$ cat src/rtl/led_pwm_pkg.sv
// Shared register map and channel mode encoding for the LED PWM peripheral.
package led_pwm_pkg;

  localparam int unsigned ADDR_ENABLE      = 0;
  localparam int unsigned ADDR_MODE        = 1;
  localparam int unsigned ADDR_PRESCALE    = 2;
  localparam int unsigned ADDR_BLINK_HALF  = 3;
  localparam int unsigned ADDR_DUTY_BASE   = 4;

  localparam int unsigned BLINK_HALF_WIDTH = 16;

  typedef enum logic {
    MODE_STEADY = 1'b0,
    MODE_BLINK  = 1'b1
  } mode_e;

endpackage

$ cat src/rtl/led_pwm_timebase.sv
// Shared prescaler, PWM period counter and blink phase generator for all channels.
// Registered counters; tick, period_end and phase are valid in the current cycle.
module led_pwm_timebase
  import led_pwm_pkg::*;
#(
  parameter int PWM_WIDTH      = 8,
  parameter int PRESCALE_WIDTH = 16
) (
  input  logic                        clk,
  input  logic                        reset,
  input  logic [PRESCALE_WIDTH-1:0]   prescale_i,
  input  logic [BLINK_HALF_WIDTH-1:0] blink_half_i,
  input  logic                        prescale_wr_i,
  input  logic                        blink_wr_i,
  output logic                        tick_o,
  output logic [PWM_WIDTH-1:0]        pwm_cnt_o,
  output logic                        period_end_o,
  output logic                        phase_o
);

  logic [PRESCALE_WIDTH-1:0]   pre_cnt_q, pre_cnt_d;
  logic [PWM_WIDTH-1:0]        pwm_cnt_q, pwm_cnt_d;
  logic [BLINK_HALF_WIDTH-1:0] blink_cnt_q, blink_cnt_d;
  logic                        phase_q, phase_d;
  logic                        tick;
  logic                        period_end;

  assign tick       = (pre_cnt_q == prescale_i);
  assign period_end = tick & (&pwm_cnt_q);

  always_comb begin
    pre_cnt_d = pre_cnt_q + 1'b1;
    if (prescale_wr_i || tick) begin
      pre_cnt_d = '0;
    end

    pwm_cnt_d = pwm_cnt_q;
    if (tick) begin
      pwm_cnt_d = pwm_cnt_q + 1'b1;
    end

    // A BLINK_HALF write or a zero half-period parks the blinker in the on phase.
    blink_cnt_d = blink_cnt_q;
    phase_d     = phase_q;
    if (blink_wr_i || (blink_half_i == '0)) begin
      blink_cnt_d = '0;
      phase_d     = 1'b1;
    end else if (period_end) begin
      if (blink_cnt_q == blink_half_i - 1'b1) begin
        blink_cnt_d = '0;
        phase_d     = ~phase_q;
      end else begin
        blink_cnt_d = blink_cnt_q + 1'b1;
      end
    end
  end

  always_ff @(posedge clk or negedge reset) begin
    if (!reset) begin
      pre_cnt_q   <= '0;
      pwm_cnt_q   <= '0;
      blink_cnt_q <= '0;
      phase_q     <= 1'b1;
    end else begin
      pre_cnt_q   <= pre_cnt_d;
      pwm_cnt_q   <= pwm_cnt_d;
      blink_cnt_q <= blink_cnt_d;
      phase_q     <= phase_d;
    end
  end

  assign tick_o       = tick;
  assign pwm_cnt_o    = pwm_cnt_q;
  assign period_end_o = period_end;
  assign phase_o      = phase_q;

endmodule

$ cat src/rtl/led_pwm_ctrl.sv
// Memory-mapped multi-channel LED driver: register file, shadowed per-channel duty, PWM compare.
// Reads return data one cycle after sel; LED pins are registered, one clock after counter state.
module led_pwm_ctrl
  import led_pwm_pkg::*;
#(
  parameter int NUM_LEDS       = 4,
  parameter int PWM_WIDTH      = 8,
  parameter int PRESCALE_WIDTH = 16,
  parameter int ADDR_WIDTH     = 5,
  parameter int DATA_WIDTH     = 32
) (
  input  logic                  clk,
  input  logic                  reset,
  input  logic                  sel,
  input  logic                  we,
  input  logic [ADDR_WIDTH-1:0] addr,
  input  logic [DATA_WIDTH-1:0] wdata,
  output logic [DATA_WIDTH-1:0] rdata,
  output logic                  rvalid,
  output logic [NUM_LEDS-1:0]   led
);

  logic [NUM_LEDS-1:0]         enable_q, enable_d;
  logic [NUM_LEDS-1:0]         mode_q, mode_d;
  logic [PRESCALE_WIDTH-1:0]   prescale_q, prescale_d;
  logic [BLINK_HALF_WIDTH-1:0] blink_half_q, blink_half_d;
  logic [PWM_WIDTH-1:0]        duty_sh_q  [NUM_LEDS];
  logic [PWM_WIDTH-1:0]        duty_sh_d  [NUM_LEDS];
  logic [PWM_WIDTH-1:0]        duty_act_q [NUM_LEDS];
  logic [PWM_WIDTH-1:0]        duty_act_d [NUM_LEDS];
  logic [DATA_WIDTH-1:0]       rdata_q, rdata_d, rd_mux;
  logic                        rvalid_q, rvalid_d;
  logic [NUM_LEDS-1:0]         led_q, led_d;

  logic                        wr_en, rd_en;
  logic [31:0]                 addr_w;
  logic                        prescale_wr, blink_wr;
  logic                        tick, period_end, phase;
  logic [PWM_WIDTH-1:0]        pwm_cnt;
  logic                        unused_sig;

  assign wr_en       = sel & we;
  assign rd_en       = sel & ~we;
  assign addr_w      = 32'(addr);
  assign prescale_wr = wr_en && (addr_w == ADDR_PRESCALE);
  assign blink_wr    = wr_en && (addr_w == ADDR_BLINK_HALF);
  assign unused_sig  = ^{tick, wdata};

  led_pwm_timebase #(
    .PWM_WIDTH      (PWM_WIDTH),
    .PRESCALE_WIDTH (PRESCALE_WIDTH)
  ) u_timebase (
    .clk           (clk),
    .reset         (reset),
    .prescale_i    (prescale_q),
    .blink_half_i  (blink_half_q),
    .prescale_wr_i (prescale_wr),
    .blink_wr_i    (blink_wr),
    .tick_o        (tick),
    .pwm_cnt_o     (pwm_cnt),
    .period_end_o  (period_end),
    .phase_o       (phase)
  );

  always_comb begin
    enable_d     = enable_q;
    mode_d       = mode_q;
    prescale_d   = prescale_q;
    blink_half_d = blink_half_q;
    for (int unsigned i = 0; i < NUM_LEDS; i++) begin
      duty_sh_d[i] = duty_sh_q[i];
      // Active duty samples the pre-edge shadow, so a same-cycle write waits a full period.
      duty_act_d[i] = period_end ? duty_sh_q[i] : duty_act_q[i];
    end

    if (wr_en) begin
      if (addr_w == ADDR_ENABLE)     enable_d     = wdata[NUM_LEDS-1:0];
      if (addr_w == ADDR_MODE)       mode_d       = wdata[NUM_LEDS-1:0];
      if (addr_w == ADDR_PRESCALE)   prescale_d   = wdata[PRESCALE_WIDTH-1:0];
      if (addr_w == ADDR_BLINK_HALF) blink_half_d = wdata[BLINK_HALF_WIDTH-1:0];
      for (int unsigned i = 0; i < NUM_LEDS; i++) begin
        if (addr_w == ADDR_DUTY_BASE + i) duty_sh_d[i] = wdata[PWM_WIDTH-1:0];
      end
    end
  end

  always_comb begin
    rd_mux = '0;
    if (addr_w == ADDR_ENABLE)     rd_mux = DATA_WIDTH'(enable_q);
    if (addr_w == ADDR_MODE)       rd_mux = DATA_WIDTH'(mode_q);
    if (addr_w == ADDR_PRESCALE)   rd_mux = DATA_WIDTH'(prescale_q);
    if (addr_w == ADDR_BLINK_HALF) rd_mux = DATA_WIDTH'(blink_half_q);
    for (int unsigned i = 0; i < NUM_LEDS; i++) begin
      if (addr_w == ADDR_DUTY_BASE + i) rd_mux = DATA_WIDTH'(duty_sh_q[i]);
    end
    rdata_d  = rd_en ? rd_mux : rdata_q;
    rvalid_d = rd_en;
  end

  always_comb begin
    led_d = '0;
    for (int unsigned i = 0; i < NUM_LEDS; i++) begin
      led_d[i] = enable_q[i]
               & ((&duty_act_q[i]) | (pwm_cnt < duty_act_q[i]))
               & ((mode_e'(mode_q[i]) == MODE_BLINK) ? phase : 1'b1);
    end
  end

  always_ff @(posedge clk or negedge reset) begin
    if (!reset) begin
      enable_q     <= '0;
      mode_q       <= '0;
      prescale_q   <= '0;
      blink_half_q <= '0;
      for (int unsigned i = 0; i < NUM_LEDS; i++) begin
        duty_sh_q[i]  <= '0;
        duty_act_q[i] <= '0;
      end
      rdata_q      <= '0;
      rvalid_q     <= 1'b0;
      led_q        <= '0;
    end else begin
      enable_q     <= enable_d;
      mode_q       <= mode_d;
      prescale_q   <= prescale_d;
      blink_half_q <= blink_half_d;
      for (int unsigned i = 0; i < NUM_LEDS; i++) begin
        duty_sh_q[i]  <= duty_sh_d[i];
        duty_act_q[i] <= duty_act_d[i];
      end
      rdata_q      <= rdata_d;
      rvalid_q     <= rvalid_d;
      led_q        <= led_d;
    end
  end

  assign rdata  = rdata_q;
  assign rvalid = rvalid_q;
  assign led    = led_q;

endmodule

$ cat config.mk
export PLATFORM = ihp-sg13g2
export DESIGN_NAME = led_pwm_ctrl
export DESIGN_NICKNAME = d
export VERILOG_FILES = /design/src/rtl/led_pwm_pkg.sv /design/src/rtl/led_pwm_timebase.sv /design/src/rtl/led_pwm_ctrl.sv
export SDC_FILE = /design/constraint.sdc
export NUM_CORES = 1
export LEC_CHECK = 0
export ABC_AREA = 1
export BUFFER_PORTS_ARGS = -buffer_cell sg13g2_buf_2
export CORE_UTILIZATION = 55
export DETAILED_ROUTE_END_ITERATION = 8
export PLACE_DENSITY = 0.77
export SLEW_MARGIN = 20
export SYNTH_ARGS = -nofsm -noshare
export SYNTH_HDL_FRONTEND = slang
export SYNTH_SLANG_ARGS = --single-unit
$ cat constraint.sdc
create_clock -name clk -period 2 [get_ports clk]
set_input_delay 0.2 -clock clk [delete_from_list [all_inputs] [get_ports clk]]
set_output_delay 0.2 -clock clk [all_outputs]
set_load 0.05 [all_outputs]
Yosys cells after proc, flatten, opt, wreduce, memory -nomap -nowiden

Index checks and enable logic that the tools add are counted.

Add/sub/neg operators: 4
Magnitude comparators: 4
Equal/unequal tests: 9
Muxes and demuxes: 19
Bitwise gates (word level): 17
Reduce and logical (&&, ||, !) cells: 22

Operators with widths:

| operator                                            | count |
|---|---|
| two-way mux 32 bit                                  | 7 |
| two-way mux 16 bit                                  | 4 |
| AND reduction 8 bit                                 | 5 |
| adder 16 x 1 -> 16 bit (second input constant)      | 2 |
| == test 16 bit                                      | 2 |
| logical NOT 32 bit                                  | 1 |
| less-than comparator 8 bit                          | 4 |
| == test 5 x 3 -> 1 bit (second input constant)      | 4 |
| AND reduction 2 bit                                 | 9 |
| logical NOT 16 bit                                  | 1 |
| subtractor 16 x 1 -> 16 bit (second input constant) | 1 |
| AND 1 bit                                           | 11 |
| == test 5 x 2 -> 1 bit (second input constant)      | 2 |
| adder 8 x 1 -> 8 bit (second input constant)        | 1 |
| two-way mux 1 bit                                   | 7 |
| == test 5 x 1 -> 1 bit (second input constant)      | 1 |
| two-way mux 4 bit                                   | 1 |
| OR 1 bit                                            | 4 |
| nonzero test 2 bit                                  | 2 |
| logical AND 1 bit                                   | 2 |
| logical OR 1 bit                                    | 2 |
| NOT 1 bit                                           | 2 |

Register bits: 182
Input port bits: 41
Logic and storage cells: 94

Longest topological paths before layout

Gate-level depths: netlist of run 1.

Depth in word-level cells: 9
Mapped depth: 26

Modules after synthesis

Synthesis of run 1 repeated with hierarchy kept, for this count alone.

Cell total of the unflattened synthesis: 1045
Area, all modules: 15642.7 um^2

Modules (own cells, without submodules):

| module           | instances | cells an instance | area each (um^2) |
|---|---|---|---|
| led_pwm_ctrl     | 1         | 699               | 10950.7 |
| led_pwm_timebase | 1         | 346               | 4692.0 |

Least setup slack after synthesis of run 1

OpenSTA, ideal clock, no wires.

Kind: reg-to-reg
Start: register blink_half_q[1]
End: register u_timebase.blink_cnt_q[2]
Library setup time: 0.120 ns
Arrival time: 1.721 ns
Required time: 1.880 ns
Setup slack: 0.159 ns
Stages on the path, launching flop included: 17
Clock period less this slack: 1.841 ns
Cell sequence: dfrbpq_1 > nor2_2 > nand4_1 > nor3_2 > nand3_1 > nor3_2 > nand4_1 > nand2b_1 > nand2_1 > xnor2_1 > nand3_1 > buf_4 > nand2_1 > nand2_1 > inv_1 > buf_8 > nor2_1

Longest elaborated chain between the ends: 5

Ends and longest elaborated chain:

| item                        | line                   | RTL |
|---|---|---|
| from (decl)                 | led_pwm_ctrl.sv:26     | `logic [BLINK_HALF_WIDTH-1:0] blink_half_q, blink_half_d;` |
| from (signal assigned)      | led_pwm_ctrl.sv:126    | `blink_half_q <= blink_half_d;` |
| subtractor 16 x 1 -> 16 bit | led_pwm_timebase.sv:49 | `if (blink_cnt_q == blink_half_i - 1'b1) begin` |
| == test 16 bit              | led_pwm_timebase.sv:49 |  |
| two-way mux 16 bit          | led_pwm_timebase.sv:49 |  |
| two-way mux 16 bit          | led_pwm_timebase.sv:48 | `end else if (period_end) begin` |
| two-way mux 16 bit          | led_pwm_timebase.sv:45 | `if (blink_wr_i \|\| (blink_half_i == '0)) begin` |
| to (signal assigned)        | led_pwm_timebase.sv:67 | `blink_cnt_q <= blink_cnt_d;` |
| to (decl)                   | led_pwm_timebase.sv:23 | `logic [BLINK_HALF_WIDTH-1:0] blink_cnt_q, blink_cnt_d;` |

Several ways; a longest one is shown, not always the timed one. The select of a mux whose other input is x is not followed.
A chain may end at the register's enable or synchronous reset.

Worst setup path in the final report of run 1

Start: register prescale_q[4]
End: register u_timebase.blink_cnt_q[15]

Longest elaborated chain between the ends: 3

Ends and longest elaborated chain:

| item                                | line                   | RTL |
|---|---|---|
| from (decl)                         | led_pwm_ctrl.sv:25     | `logic [PRESCALE_WIDTH-1:0] prescale_q, prescale_d;` |
| from (signal assigned)              | led_pwm_ctrl.sv:125    | `prescale_q <= prescale_d;` |
| == test 16 bit                      | led_pwm_timebase.sv:28 | `assign tick = (pre_cnt_q == prescale_i);` |
| AND 1 bit                           | led_pwm_timebase.sv:29 | `assign period_end = tick & (&pwm_cnt_q);` |
| nonzero test 2 bit (no source line) | n/a                    |  |

No other way between the ends.

==> summary.md, run 1 <==
| Metric | Value |
|---|---|
| DR vias/cell | `6.233` |
| Vias in the first global route | `6887` |
| Ant diodes | `0` |
| Via total after detailed routing | `7081` |
| Worst skew pair latency | `approximately 0.37 ns` |
| Fin Clk Skew | `0.007911 ns` |
| Cts bufs inserted | `49` |
| Violated checks | `fanout limit` |
| Hold_sp | `wdata[7]` |
| Final hold viol count | `0` |
| Post-route cell area | `around 18000 µm²` |
| Initial antenna violation count | `0` |
| Crit path arrival time | `2.20 ns` |
| FF-to-FF End | `u_timebase.blink_cnt_q[15]` |
| RR Startpoint | `prescale_q[4]` |
| Worst Hold End | `blink_half_q[7]` |
| Tap cells | `0` |
| Power Total | `0.009400 W` |
| Core Box Area | `roughly 26000 µm²` |
| Placed cell area | `roughly 16000 µm²` |
| Flops & latches, synth | `166` |
| Most numerous cell in the Yosys netlist | `nand2_1` |
| Clock Sinks | `166` |
| Layout cell share with drive strength beyond 1 | `15.05%` |
| Register area share after synthesis | `55.06%` |
| Crit Path Max Fanout | `7` |
| I/O pin count | `78` |
| Max-slew violations | `0` |
| Cells after Synth | `924` |
| CTS tree | `done` |
| Crit-path most repeated cell | `nand4_1` |
| First-pass GRT wire length | `46140 µm` |
| Num rows | `42` |
| Syn avg cell area | `15.99 µm²` |
| Die Ht | `roughly 200 µm` |
| Worst hold slack | `around 0.023 ns` |
| Fmax | `between 500 and 600 MHz` |
| Worst-Margin Slew | `a little over 0.3 ns` |
| Count of final setup violators | `0` |
| DR pass1 iterations | `5` |
| DR WL/cell | `~27 µm` |
| Slowest cell delay on critical path | `approximately 0.19 ns` |
| Starting Density | `57.01%` |
| Normalized max-slew margin | `87.77%` |
| Clock Pin Slew Worst Setup and Hold Paths | `0.03 ns` |
| Routed WL | `30300 µm` |
| Crit-path cells | `inv_1 > a22oi_1 > nand4_1 > nor4_1 > nand2_1 > buf_4 > inv_2 > buf_1 > nand4_1 > buf_2 > nand2_2 > buf_2 > nand4_1 > xnor2_1 > nor2_2` |
| Initial DRC count | `about 500` |
| Max IR drop VDD | `10200 µV` |
| H-tree Lvls | `5` |
| Post-synth top area share | `between 50% and 60%` |
| Hold WC Path Type | `in -> reg` |
| Worst Setup End Kind | `flip-flop` |
| TNS Setup | `0 ns` |
| Reg2Reg Depth | `15` |
| RSZ-0062 raised after global routing | `true` |
| Critical path required time | `2.24 ns` |
| Top FF cell, synth | `dfrbpq_1` |
| Power per cell area | `around 530 nW/µm²` |
| Final layout net count | `1173` |
| Horiz. Die Dim | `between 150 and 200 µm` |
| Global Route Usage Sum | `10.16%` |
| R2r setup slk | `roughly 0.04 ns` |
| Buf+Inv Stages, Crit Path | `6` |
| Worst Hold Depth | `3` |
| Mapped cell area | `14770 µm²` |
| Final core utilization | `68.87%` |
| YS warnings | `1` |
| Fin crit share | `98.00%` |
| Routability cong. | `0.4944` |
| Top cells by area, synth | `dfrbpq_1 55%, nand2_1 9.0%, o21ai_1 6.4%` |
| Port Buffer Count | `45` |
| Root Buffer | `buf_8` |
| Startpoint Class | `flip-flop` |
| CP max-delay cell | `dfrbpq_2` |
| Pin count of the biggest net entering global routing | `17` |
| DRC viols | `0` |
| Syn-to-layout area delta | `20.80%` |
| Total gr overflow | `0` |
| Clock Path Buffers | `3` |
| Dpl hpwl | `22290 µm` |
| Outcome | `finished with violations` |
| Final ANT Viol Nets | `0` |
| Synth unique cells | `32` |
| Number of max-cap violations | `0` |
| Post-layout min period | `1.960 ns` |
| Leakage power | `630.2 nW` |
| Worst Path Class, Setup | `reg -> reg` |
| Die area | `39550 µm²` |
| Fillcell total | `1188` |
| Max-fanout violation count | `1` |
| Cell taking the most area after synthesis | `dfrbpq_1` |
| Most instantiated cells after synthesis | `184 x nand2_1, 166 x dfrbpq_1, 105 x o21ai_1` |
| Crit path max-delay family | `simple AND/OR/NAND/NOR gates` |
==> registers in the layout, indices dropped and copies added, names as in the netlist <==
register,flops
u_timebase.phase_o,1
led,4
rvalid,1
blink_half_q,16
duty_sh_q,32
mode_q,4
u_timebase.blink_cnt_q,16
prescale_q,16
enable_q,4
duty_act_q,32
u_timebase.pwm_cnt_o,8
rdata,16
u_timebase.pre_cnt_q,16
==> placed cells by master (no fill, tap or decap), types with 2 or more instances in the layout <==
cell type	instances
a21o_1	2
a21oi_1	26
a221oi_1	11
a22oi_1	45
and2_1	2
and3_1	2
buf_1	117
buf_16	17
buf_2	56
buf_4	2
buf_8	37
dfrbpq_1	158
dfrbpq_2	8
dlygate4sd3_1	8
inv_1	95
inv_2	14
mux2_1	20
nand2_1	170
nand2_2	17
nand2b_1	5
nand3_1	30
nand4_1	18
nor2_1	60
nor2_2	14
nor2b_1	8
nor3_1	18
nor3_2	2
nor4_1	6
o21ai_1	105
tielo	16
xnor2_1	36
xor2_1	5
==> cell families after synthesis <==
| kind of cell | synth area share, % |
|---|---|
| AOI/OAI and AO/OA | 12.61 |
| muxes | 2.457 |
| and+or+nand+nor | 19.37 |
| other | 0.04914 |
| buffers and inverters | 6.425 |
| DFF | 55.06 |
| xor gates and xnor gates | 4.029 |
==> worst max-delay path by stage <==
stage                                 start                    endpoint  slack (ns)  cells past startpoint
floorplan                   blink_half_q[1]   u_timebase.blink_cnt_q[2]        0.16                     16
global placement    u_timebase.pre_cnt_q[6]   u_timebase.blink_cnt_q[0]        0.08                     15
detailed placement  u_timebase.pre_cnt_q[0]    u_timebase.pre_cnt_q[15]       -0.05                     27
CTS                 u_timebase.pre_cnt_q[0]    u_timebase.pre_cnt_q[15]        0.01                     27
global route                  prescale_q[4]     u_timebase.pwm_cnt_o[7]       -0.13                     18
finish                        prescale_q[4]  u_timebase.blink_cnt_q[15]        0.04                     15
==> worst register-to-register path: stages (launching register included) <==
cell,delay (ns)
dfrbpq_2,0.19
inv_1,0.04
a22oi_1,0.09
nand4_1,0.17
nor4_1,0.18
nand2_1,0.08
buf_4,0.10
inv_2,0.03
buf_1,0.13
nand4_1,0.11
buf_2,0.16
nand2_2,0.10
buf_2,0.13
nand4_1,0.12
xnor2_1,0.14
nor2_2,0.07
==> through the flow <==
stage | worst slack [ns] | std cells
final | 0.04007 | 1136
after global routing | -0.1296 | 1136
after CTS | 0.01063 | 1123
after detailed placement | -0.05282 | 1057
after global placement | 0.07921 | 1057
after floorplan | 0.1587 | 939
==> per-layer routing <==
layer | wire length (µm) | up-vias | GRT usage (%) | share of wire (%)
Metal5 | 35 | - | 0 | 0.12
Metal4 | 1929 | 2 | 0.6937 | 6.4
Metal3 | 13520 | 266 | 16.49 | 45
Metal2 | 14820 | 3202 | 24.28 | 49
Metal1 | - | 3611 | - | -
==> where the power goes <==
part	internal, W	total, W	switching [W]
clock	0.00238	0.00348	0.00111
sequential	0.00494	0.00515	0.000204
combinational	0.000309	0.000769	0.000460
total	0.00763	0.00940	0.00177
==> layout make-up <==
type                            instances  area (µm²)  area share, %
Multi-Input combinational cell        607        5790          32.45
Tie cell                               16       116.1         0.6508
Timing Repair Buffer                  188        1657          9.284
Inverter                              104       596.9          3.346
Clock buffer                           49        1504          8.430
Sequential cell                       166        8147          45.66
Clock inverter                          6       32.66         0.1830
==> timing repair <==
| action | 4_1_cts | 5_1_grt |
|---|---|---|
| hold buffers | 7 | 1 |
| setup buffers | 4 | 12 |
| hold endpoints to repair | 7 | 1 |
| pin swaps | 2 | 15 |
| setup endpoints to repair | 3 | 42 |
| gates resized for setup | 8 | 51 |
Power figures use the tool's default switching activity.
==> run 2: changes to the inputs <==
- CORE_ASPECT_RATIO: not set -> 0.8
==> run 2 against run 1 <==
Against the previous run:
- the run ends with fanout limit, setup timing unresolved
- utilization is 1.2 points lower
- total power is 0.33% lower
- flip-flop and latch count stayed put
- sequential share of layout area is 0.20 points higher
- setup slack worse by 0.17 ns
- global-route usage hardly changed
- worst hold slack worse by 0.0013 ns
- critical path type unchanged
- largest power group unchanged
==> summary.md, run 2 (synthesized netlist as in run 1, its figures left out) <==
| Metric | Value |
|---|---|
| Initial DRC count | `437 (was 499)` |
| Place WS | `-0.02022 ns (was -0.05282 ns)` |
| Power Total | `0.009369 W (was 0.009400 W)` |
| Fmax | `469.7 MHz (was 510.2 MHz)` |
| Power per cell area | `527.3 nW/µm² (was 526.8 nW/µm²)` |
| Total gr overflow | `0 (unchanged)` |
| Layout cell share with drive strength beyond 1 | `15.76% (was 15.05%)` |
| Post-layout min period | `2.129 ns (was 1.960 ns)` |
| Max-slew violations | `0 (unchanged)` |
| Critical path required time | `2.24 ns (about the same)` |
| Clock Path Buffers | `3 (unchanged)` |
| Placed cell area | `15690 µm² (was 15840 µm²)` |
| Reg area | `8148 µm² (was 8147 µm²)` |
| Clock Sinks | `166 (unchanged)` |
| Dpl hpwl | `22890 µm (was 22290 µm)` |
| Horiz. Die Dim | `218.2 µm (was 198.9 µm)` |
| DRC viols | `0 (unchanged)` |
| Count of final setup violators | `16 (was 0)` |
| DR vias/cell | `6.250 (was 6.233)` |
| Crit Path Max Fanout | `7 (unchanged)` |
| Clock Pin Slew Worst Setup and Hold Paths | `0.03 ns (about the same)` |
| Hold WC Path Type | `in -> reg (unchanged)` |
| Violated checks | `fanout limit, setup timing (was fanout limit)` |
| Max IR drop VDD | `8499 µV (was 10200 µV)` |
| RSZ-0062 raised after global routing | `true (unchanged)` |
| Vias in the first global route | `6937 (was 6887)` |
| Leakage power | `656.2 nW (was 630.2 nW)` |
| DR WL/cell | `27.77 µm (was 26.67 µm)` |
| Final core utilization | `67.64% (was 68.87%)` |
| Die area | `39620 µm² (was 39550 µm²)` |
| Startpoint Class | `flip-flop (unchanged)` |
| Final layout net count | `1154 (was 1173)` |
| Final hold viol count | `0 (unchanged)` |
| Ant diodes | `0 (unchanged)` |
| Max-fanout violation count | `1 (unchanged)` |
| Area occupied by multi-input gates | `5799 µm² (was 5790 µm²)` |
| Port Buffer Count | `45 (unchanged)` |
| Via total after detailed routing | `6981 (was 7081)` |
| CTS tree | `done (unchanged)` |
| Final ANT Viol Nets | `0 (unchanged)` |
| Num rows | `38 (was 42)` |
| Normalized max-slew margin | `84.43% (was 87.77%)` |
| Cts bufs inserted | `49 (unchanged)` |
| Syn-to-layout area delta | `20.29% (was 20.80%)` |
| Fin Clk Skew | `0.009555 ns (was 0.007911 ns)` |
| Crit path arrival time | `2.37 ns (was 2.20 ns)` |
| TNS Setup | `-1.540 ns (was 0 ns)` |
| Worst-Margin Slew | `0.3905 ns (was 0.3066 ns)` |
| Worst Setup End Kind | `flip-flop (unchanged)` |
| Core Box Area | `26270 µm² (was 25910 µm²)` |
| Fin crit share | `106.5% (was 98.00%)` |
| Root Buffer | `buf_8 (unchanged)` |
| Commonest non-fill, non-tap cell in the layout | `nand2_1 (unchanged)` |
| I/O pin count | `78 (unchanged)` |
| Reg2Reg Depth | `17 (was 15)` |
| Routed WL | `31020 µm (was 30300 µm)` |
| Pin count of the biggest net entering global routing | `17 (unchanged)` |
| Setup WS post-layout | `-0.1290 ns (was 0.04007 ns)` |
| Die Ht | `181.6 µm (was 198.9 µm)` |
| DR pass1 iterations | `4 (was 5)` |
| Global Route Usage Sum | `10.12% (was 10.16%)` |
| Top flop regs | `duty_act_q x32, duty_sh_q x32 (unchanged)` |
| Worst Path Class, Setup | `reg -> reg (unchanged)` |
| Initial antenna violation count | `0 (unchanged)` |
| Tap cells | `0 (unchanged)` |
| H-tree Lvls | `5 (unchanged)` |
| Post-route cell area | `17770 µm² (was 17840 µm²)` |
| Number of max-cap violations | `0 (unchanged)` |
| Most frequent cells in the layout | `168 x nand2_1, 157 x dfrbpq_1, 105 x o21ai_1, 103 x buf_1, 93 x inv_1 (was 170 x nand2_1, 158 x dfrbpq_1, 117 x buf_1, 105 x o21ai_1, 95 x inv_1)` |
| Worst Hold Depth | `3 (unchanged)` |
| Outcome | `finished with violations (unchanged)` |
| Fillcell total | `1230 (was 1188)` |
| Routability cong. | `0.5237 (was 0.4944)` |
| R2r setup slk | `-0.13 ns (was 0.04 ns)` |
| Worst skew pair latency | `0.37 ns (about the same)` |
| First-pass GRT wire length | `46630 µm (was 46140 µm)` |
| Starting Density | `56.23% (was 57.01%)` |
==> run 2: changes by cell type in the layout (fill, tap and decap cells not counted), moves of 3 or more <==
| cell | before | now |
|---|---|---|
| buf_1 | 117 | 103 |
| buf_2 | 56 | 53 |
| buf_8 | 37 | 41 |
| dlygate4sd3_1 | 8 | 3 |
| inv_4 | 1 | 4 |
==> run 2: repair_timing <==
| item | 4_1_cts | 5_1_grt |
|---|---|---|
| hold buffers | 3 | 0 |
| pin swaps | 0 | 25 |
| resized for setup | 2 | 72 |
| endpoints found under the hold margin | 4 | 0 |
| setup buffers | 1 | 23 |
| setup endpoints to repair | 8 | 49 |
==> run 2: final cells by class <==
class | count | area share, %
Timing Repair Buffer | 169 | 8.761
Multi-Input combinational cell | 607 | 32.64
Clock inverter | 6 | 0.1838
Sequential cell | 166 | 45.86
Tie cell | 16 | 0.6535
Clock buffer | 49 | 8.465
Inverter | 104 | 3.441
==> run 2: per-layer routing <==
layer,up-vias,routed length (µm),global-route usage [%]
Metal4,2,1100,0.1444
Metal5,-,21,0
Metal1,3575,-,-
Metal2,3185,14660,22.37
Metal3,219,15240,18.31
==> run 2: worst paths after layout <==
kind / startpoint / endpoint
max: prescale_q[4] / duty_act_q[4]
min: wdata[13] / blink_half_q[13]
max reg2reg: prescale_q[4] / duty_act_q[4]
min reg2reg: rdata[4] / rdata[4]
max in group asynchronous: reset / duty_sh_q[31]
min in group asynchronous: reset / duty_sh_q[4]
==> run 2: critical path, stage by stage (launching register included) <==
cell and delay [ns]:
dfrbpq_2 0.20, buf_1 0.08, a22oi_1 0.07, nand4_1 0.20, nor4_2 0.22, nand2_2 0.10
buf_8 0.10, inv_4 0.02, nand3_1 0.14, nor2_2 0.12, nand2_2 0.07, nor2_2 0.06
nand3_1 0.15, nor2_2 0.18, buf_8 0.14, buf_16 0.08, nand2_2 0.04, o21ai_1 0.04
==> run 2: through the flow <==
stage,hold slack (ns),std cells
after floorplan,0.2633,939
after global placement,0.2781,1035
after detailed placement,0.2823,1035
after CTS,0.002138,1094
after global routing,0.005654,1117
final,0.02213,1117
==> run 2: report_power, final <==
part / total [W] / switching (W) / internal (W)
logic: 0.000751 / 0.000460 / 0.000291
clock network: 0.00346 / 0.00108 / 0.00238
registers: 0.00516 / 0.000219 / 0.00494
==> run 3: changes to the inputs <==
- HOLD_SLACK_MARGIN: not set -> 0.05
==> run 3 against run 2 <==
Against the previous run:
- the flow still finishes with violations (fanout limit, setup timing)
- maximum frequency rose by 1.6%
- first-iteration DRC count rose by 6.9%
- clock skew rose by 0.00053 ns
- register-to-register slack improved by 0.03 ns
- via count rose by 0.99%
- sequential power barely moved
- worst hold slack improved by 0.11 ns
- critical endpoint is now duty_act_q[5]
==> summary.md, run 3 (synthesized netlist as in run 1, its figures left out) <==
| Metric | Value |
|---|---|
| Outcome | `finished with violations (unchanged)` |
| Violated checks | `fanout limit, setup timing (unchanged)` |
| Worst Setup End Kind | `flip-flop (unchanged)` |
| Horiz. Die Dim | `218.2 µm (unchanged)` |
| Final ANT Viol Nets | `0 (unchanged)` |
| Critical Path End | `duty_act_q[5] (was duty_act_q[4])` |
| R2r setup slk | `-0.09 ns (was -0.13 ns)` |
| Final layout net count | `1168 (was 1154)` |
| Crit path max-delay family | `simple AND/OR/NAND/NOR gates (unchanged)` |
| Ant diodes | `0 (unchanged)` |
| Worst Path Class, Setup | `reg -> reg (unchanged)` |
| Max-slew violations | `0 (unchanged)` |
| Power per cell area | `522.5 nW/µm² (was 527.3 nW/µm²)` |
| Clock Path Buffers | `3 (unchanged)` |
| Core Box Area | `26270 µm² (unchanged)` |
| CP max-delay cell | `nor4_2 (unchanged)` |
| Setup WS post-layout | `-0.09480 ns (was -0.1290 ns)` |
| Worst Setup SP | `prescale_q[4] (unchanged)` |
| H-tree Lvls | `5 (unchanged)` |
| Reg area | `8150 µm² (was 8148 µm²)` |
| I/O pin count | `78 (unchanged)` |
| Crit path arrival time | `2.34 ns (was 2.37 ns)` |
| Post-layout min period | `2.095 ns (was 2.129 ns)` |
| Commonest non-fill, non-tap cell in the layout | `nand2_1 (unchanged)` |
| Vias in the first global route | `7037 (was 6937)` |
| DR pass1 iterations | `7 (was 4)` |
| RR Startpoint | `prescale_q[4] (unchanged)` |
| Max IR drop VDD | `8104 µV (was 8499 µV)` |
| Total gr overflow | `0 (unchanged)` |
| Initial antenna violation count | `0 (unchanged)` |
| Clock Pin Slew Worst Setup and Hold Paths | `0.03 ns (about the same)` |
| RSZ-0062 raised after global routing | `true (unchanged)` |
| Max-fanout violation count | `1 (unchanged)` |
| Number of max-cap violations | `0 (unchanged)` |
| Top flop regs | `duty_act_q x32, duty_sh_q x32 (unchanged)` |
| Syn-to-layout area delta | `21.74% (was 20.29%)` |
| Initial DRC count | `467 (was 437)` |
| Startpoint Class | `flip-flop (unchanged)` |
| Count of final setup violators | `16 (unchanged)` |
| Leakage power | `648.5 nW (was 656.2 nW)` |
| Worst skew pair latency | `0.37 ns (about the same)` |
| Crit-path cells | `buf_1 > a22oi_1 > nand4_1 > nor4_2 > nand2_2 > buf_8 > inv_4 > nand3_1 > nor2_2 > nand2_2 > nor2_2 > nand3_1 > nor2_2 > buf_8 > buf_8 > nand2_2 > o21ai_1 (was buf_1 > a22oi_1 > nand4_1 > nor4_2 > nand2_2 > buf_8 > inv_4 > nand3_1 > nor2_2 > nand2_2 > nor2_2 > nand3_1 > nor2_2 > buf_8 > buf_16 > nand2_2 > o21ai_1)` |
| DR vias/cell | `6.233 (was 6.250)` |
| Final hold viol count | `0 (unchanged)` |
| WP depth | `17 (unchanged)` |
| FF-to-FF End | `duty_act_q[5] (was duty_act_q[4])` |
| Hold WC Path Type | `in -> reg (unchanged)` |
| Root Buffer | `buf_8 (unchanged)` |
| Port Buffer Count | `45 (unchanged)` |
| DRC viols | `0 (unchanged)` |
| Area occupied by multi-input gates | `5788 µm² (was 5799 µm²)` |
| Placed cell area | `15690 µm² (unchanged)` |
| Normalized max-slew margin | `84.97% (was 84.43%)` |
| Buf+Inv Stages, Crit Path | `5 (unchanged)` |
| Post-route cell area | `17980 µm² (was 17770 µm²)` |
| Global Route Usage Sum | `10.28% (was 10.12%)` |
| Routability cong. | `0.5237 (unchanged)` |
| Fin crit share | `104.7% (was 106.5%)` |
| Worst-Margin Slew | `0.3768 ns (was 0.3905 ns)` |
| Critical path required time | `2.24 ns (about the same)` |
| Cts bufs inserted | `49 (unchanged)` |
| Fmax | `477.4 MHz (was 469.7 MHz)` |
| CTS tree | `done (unchanged)` |
| Crit Path Max Fanout | `7 (unchanged)` |
| Starting Density | `56.23% (unchanged)` |
| Clock Sinks | `166 (unchanged)` |
| Worst hold slack | `0.1303 ns (was 0.02213 ns)` |
| Via total after detailed routing | `7050 (was 6981)` |
| Die Ht | `181.6 µm (unchanged)` |
| DR WL/cell | `27.75 µm (was 27.77 µm)` |
| Slowest cell delay on critical path | `0.21 ns (was 0.22 ns)` |
| Pin count of the biggest net entering global routing | `17 (unchanged)` |
| Layout cell share with drive strength beyond 1 | `15.47% (was 15.76%)` |
| Dpl hpwl | `22890 µm (unchanged)` |
| Die area | `39620 µm² (unchanged)` |
| Num rows | `38 (unchanged)` |
| Fin Clk Skew | `0.01008 ns (was 0.009555 ns)` |
| Fillcell total | `1209 (was 1230)` |
| First-pass GRT wire length | `47320 µm (was 46630 µm)` |
| Most frequent cells in the layout | `166 x nand2_1, 156 x dfrbpq_1, 105 x o21ai_1, 103 x buf_1, 92 x inv_1 (was 168 x nand2_1, 157 x dfrbpq_1, 105 x o21ai_1, 103 x buf_1, 93 x inv_1)` |
| Reg2Reg Depth | `17 (unchanged)` |
| Tap cells | `0 (unchanged)` |
| Routed WL | `31380 µm (was 31020 µm)` |
## run 3: cell types whose count changed in the layout (fill, tap and decap cells not counted), sizes merged
cell         before  now
dlygate4sd3       3   17
## run 3: repair_timing
action                     CTS  global route
pin swaps                    0            24
hold endpoints to repair    28             0
setup buffers                1            23
hold buffers                17             0
resized for setup            2            71
setup endpoints to repair    8            49
## run 3: tightest hold or removal path: stages
cell and delay [ns]:
buf_2 0.06, nor2b_1 0.08, a21oi_1 0.09
## run 3: final cells by class
| type | instances | area share, % |
|---|---|---|
| inverter | 104 | 3.410 |
| sequential | 166 | 45.32 |
| clock buffer | 49 | 8.364 |
| clock inverter | 6 | 0.1816 |
| tie | 16 | 0.6457 |
| multi-input combinational | 607 | 32.19 |
| timing repair buffer | 183 | 9.888 |
## run 3: power by group
group	internal (W)	switching [W]	total [W]
clock	0.00238	0.00108	0.00345
combinational	0.000311	0.000470	0.000781
sequential	0.00495	0.000215	0.00516
total	0.00763	0.00176	0.00940
## run 3: layer usage
metal | vias up | GRT usage [%] | share of wire [%] | routed length, µm
Metal1 | 3601 | - | - | -
Metal2 | 3194 | 22.89 | 47 | 14660
Metal3 | 249 | 18.46 | 49 | 15380
Metal4 | 6 | 0.1444 | 4.2 | 1316
Metal5 | - | 0 | 0.086 | 27
## run 3: worst min-delay path by stage
stage | startpoint | endpoint | slack, ns | cells past startpoint
3_3_place_gp | rdata[5] | rdata[5] | 0.28 | 2
5_1_grt | we | rdata[15] | 0.13 | 4
6_report | we | rdata[15] | 0.13 | 3
3_5_place_dp | rdata[4] | rdata[4] | 0.28 | 2
2_1_floorplan | enable_q[0] | led[0] | 0.26 | 2
4_1_cts | we | rdata[15] | 0.11 | 3
## run 3: stage by stage
stage	std cells	setup slack, ns	power, W	util, %	TNS [ns]
final	1131	-0.09480	0.009396	68.46	-0.9533
after global routing	1131	-0.2068	0.009667	68.46	-4.711
after CTS	1108	0.001926	0.009333	66.70	0
after detailed placement	1035	-0.02022	0.005869	59.75	-0.06869
after global placement	1035	0.04276	0.005839	59.75	0
after floorplan	939	0.1587	0.005573	-	0
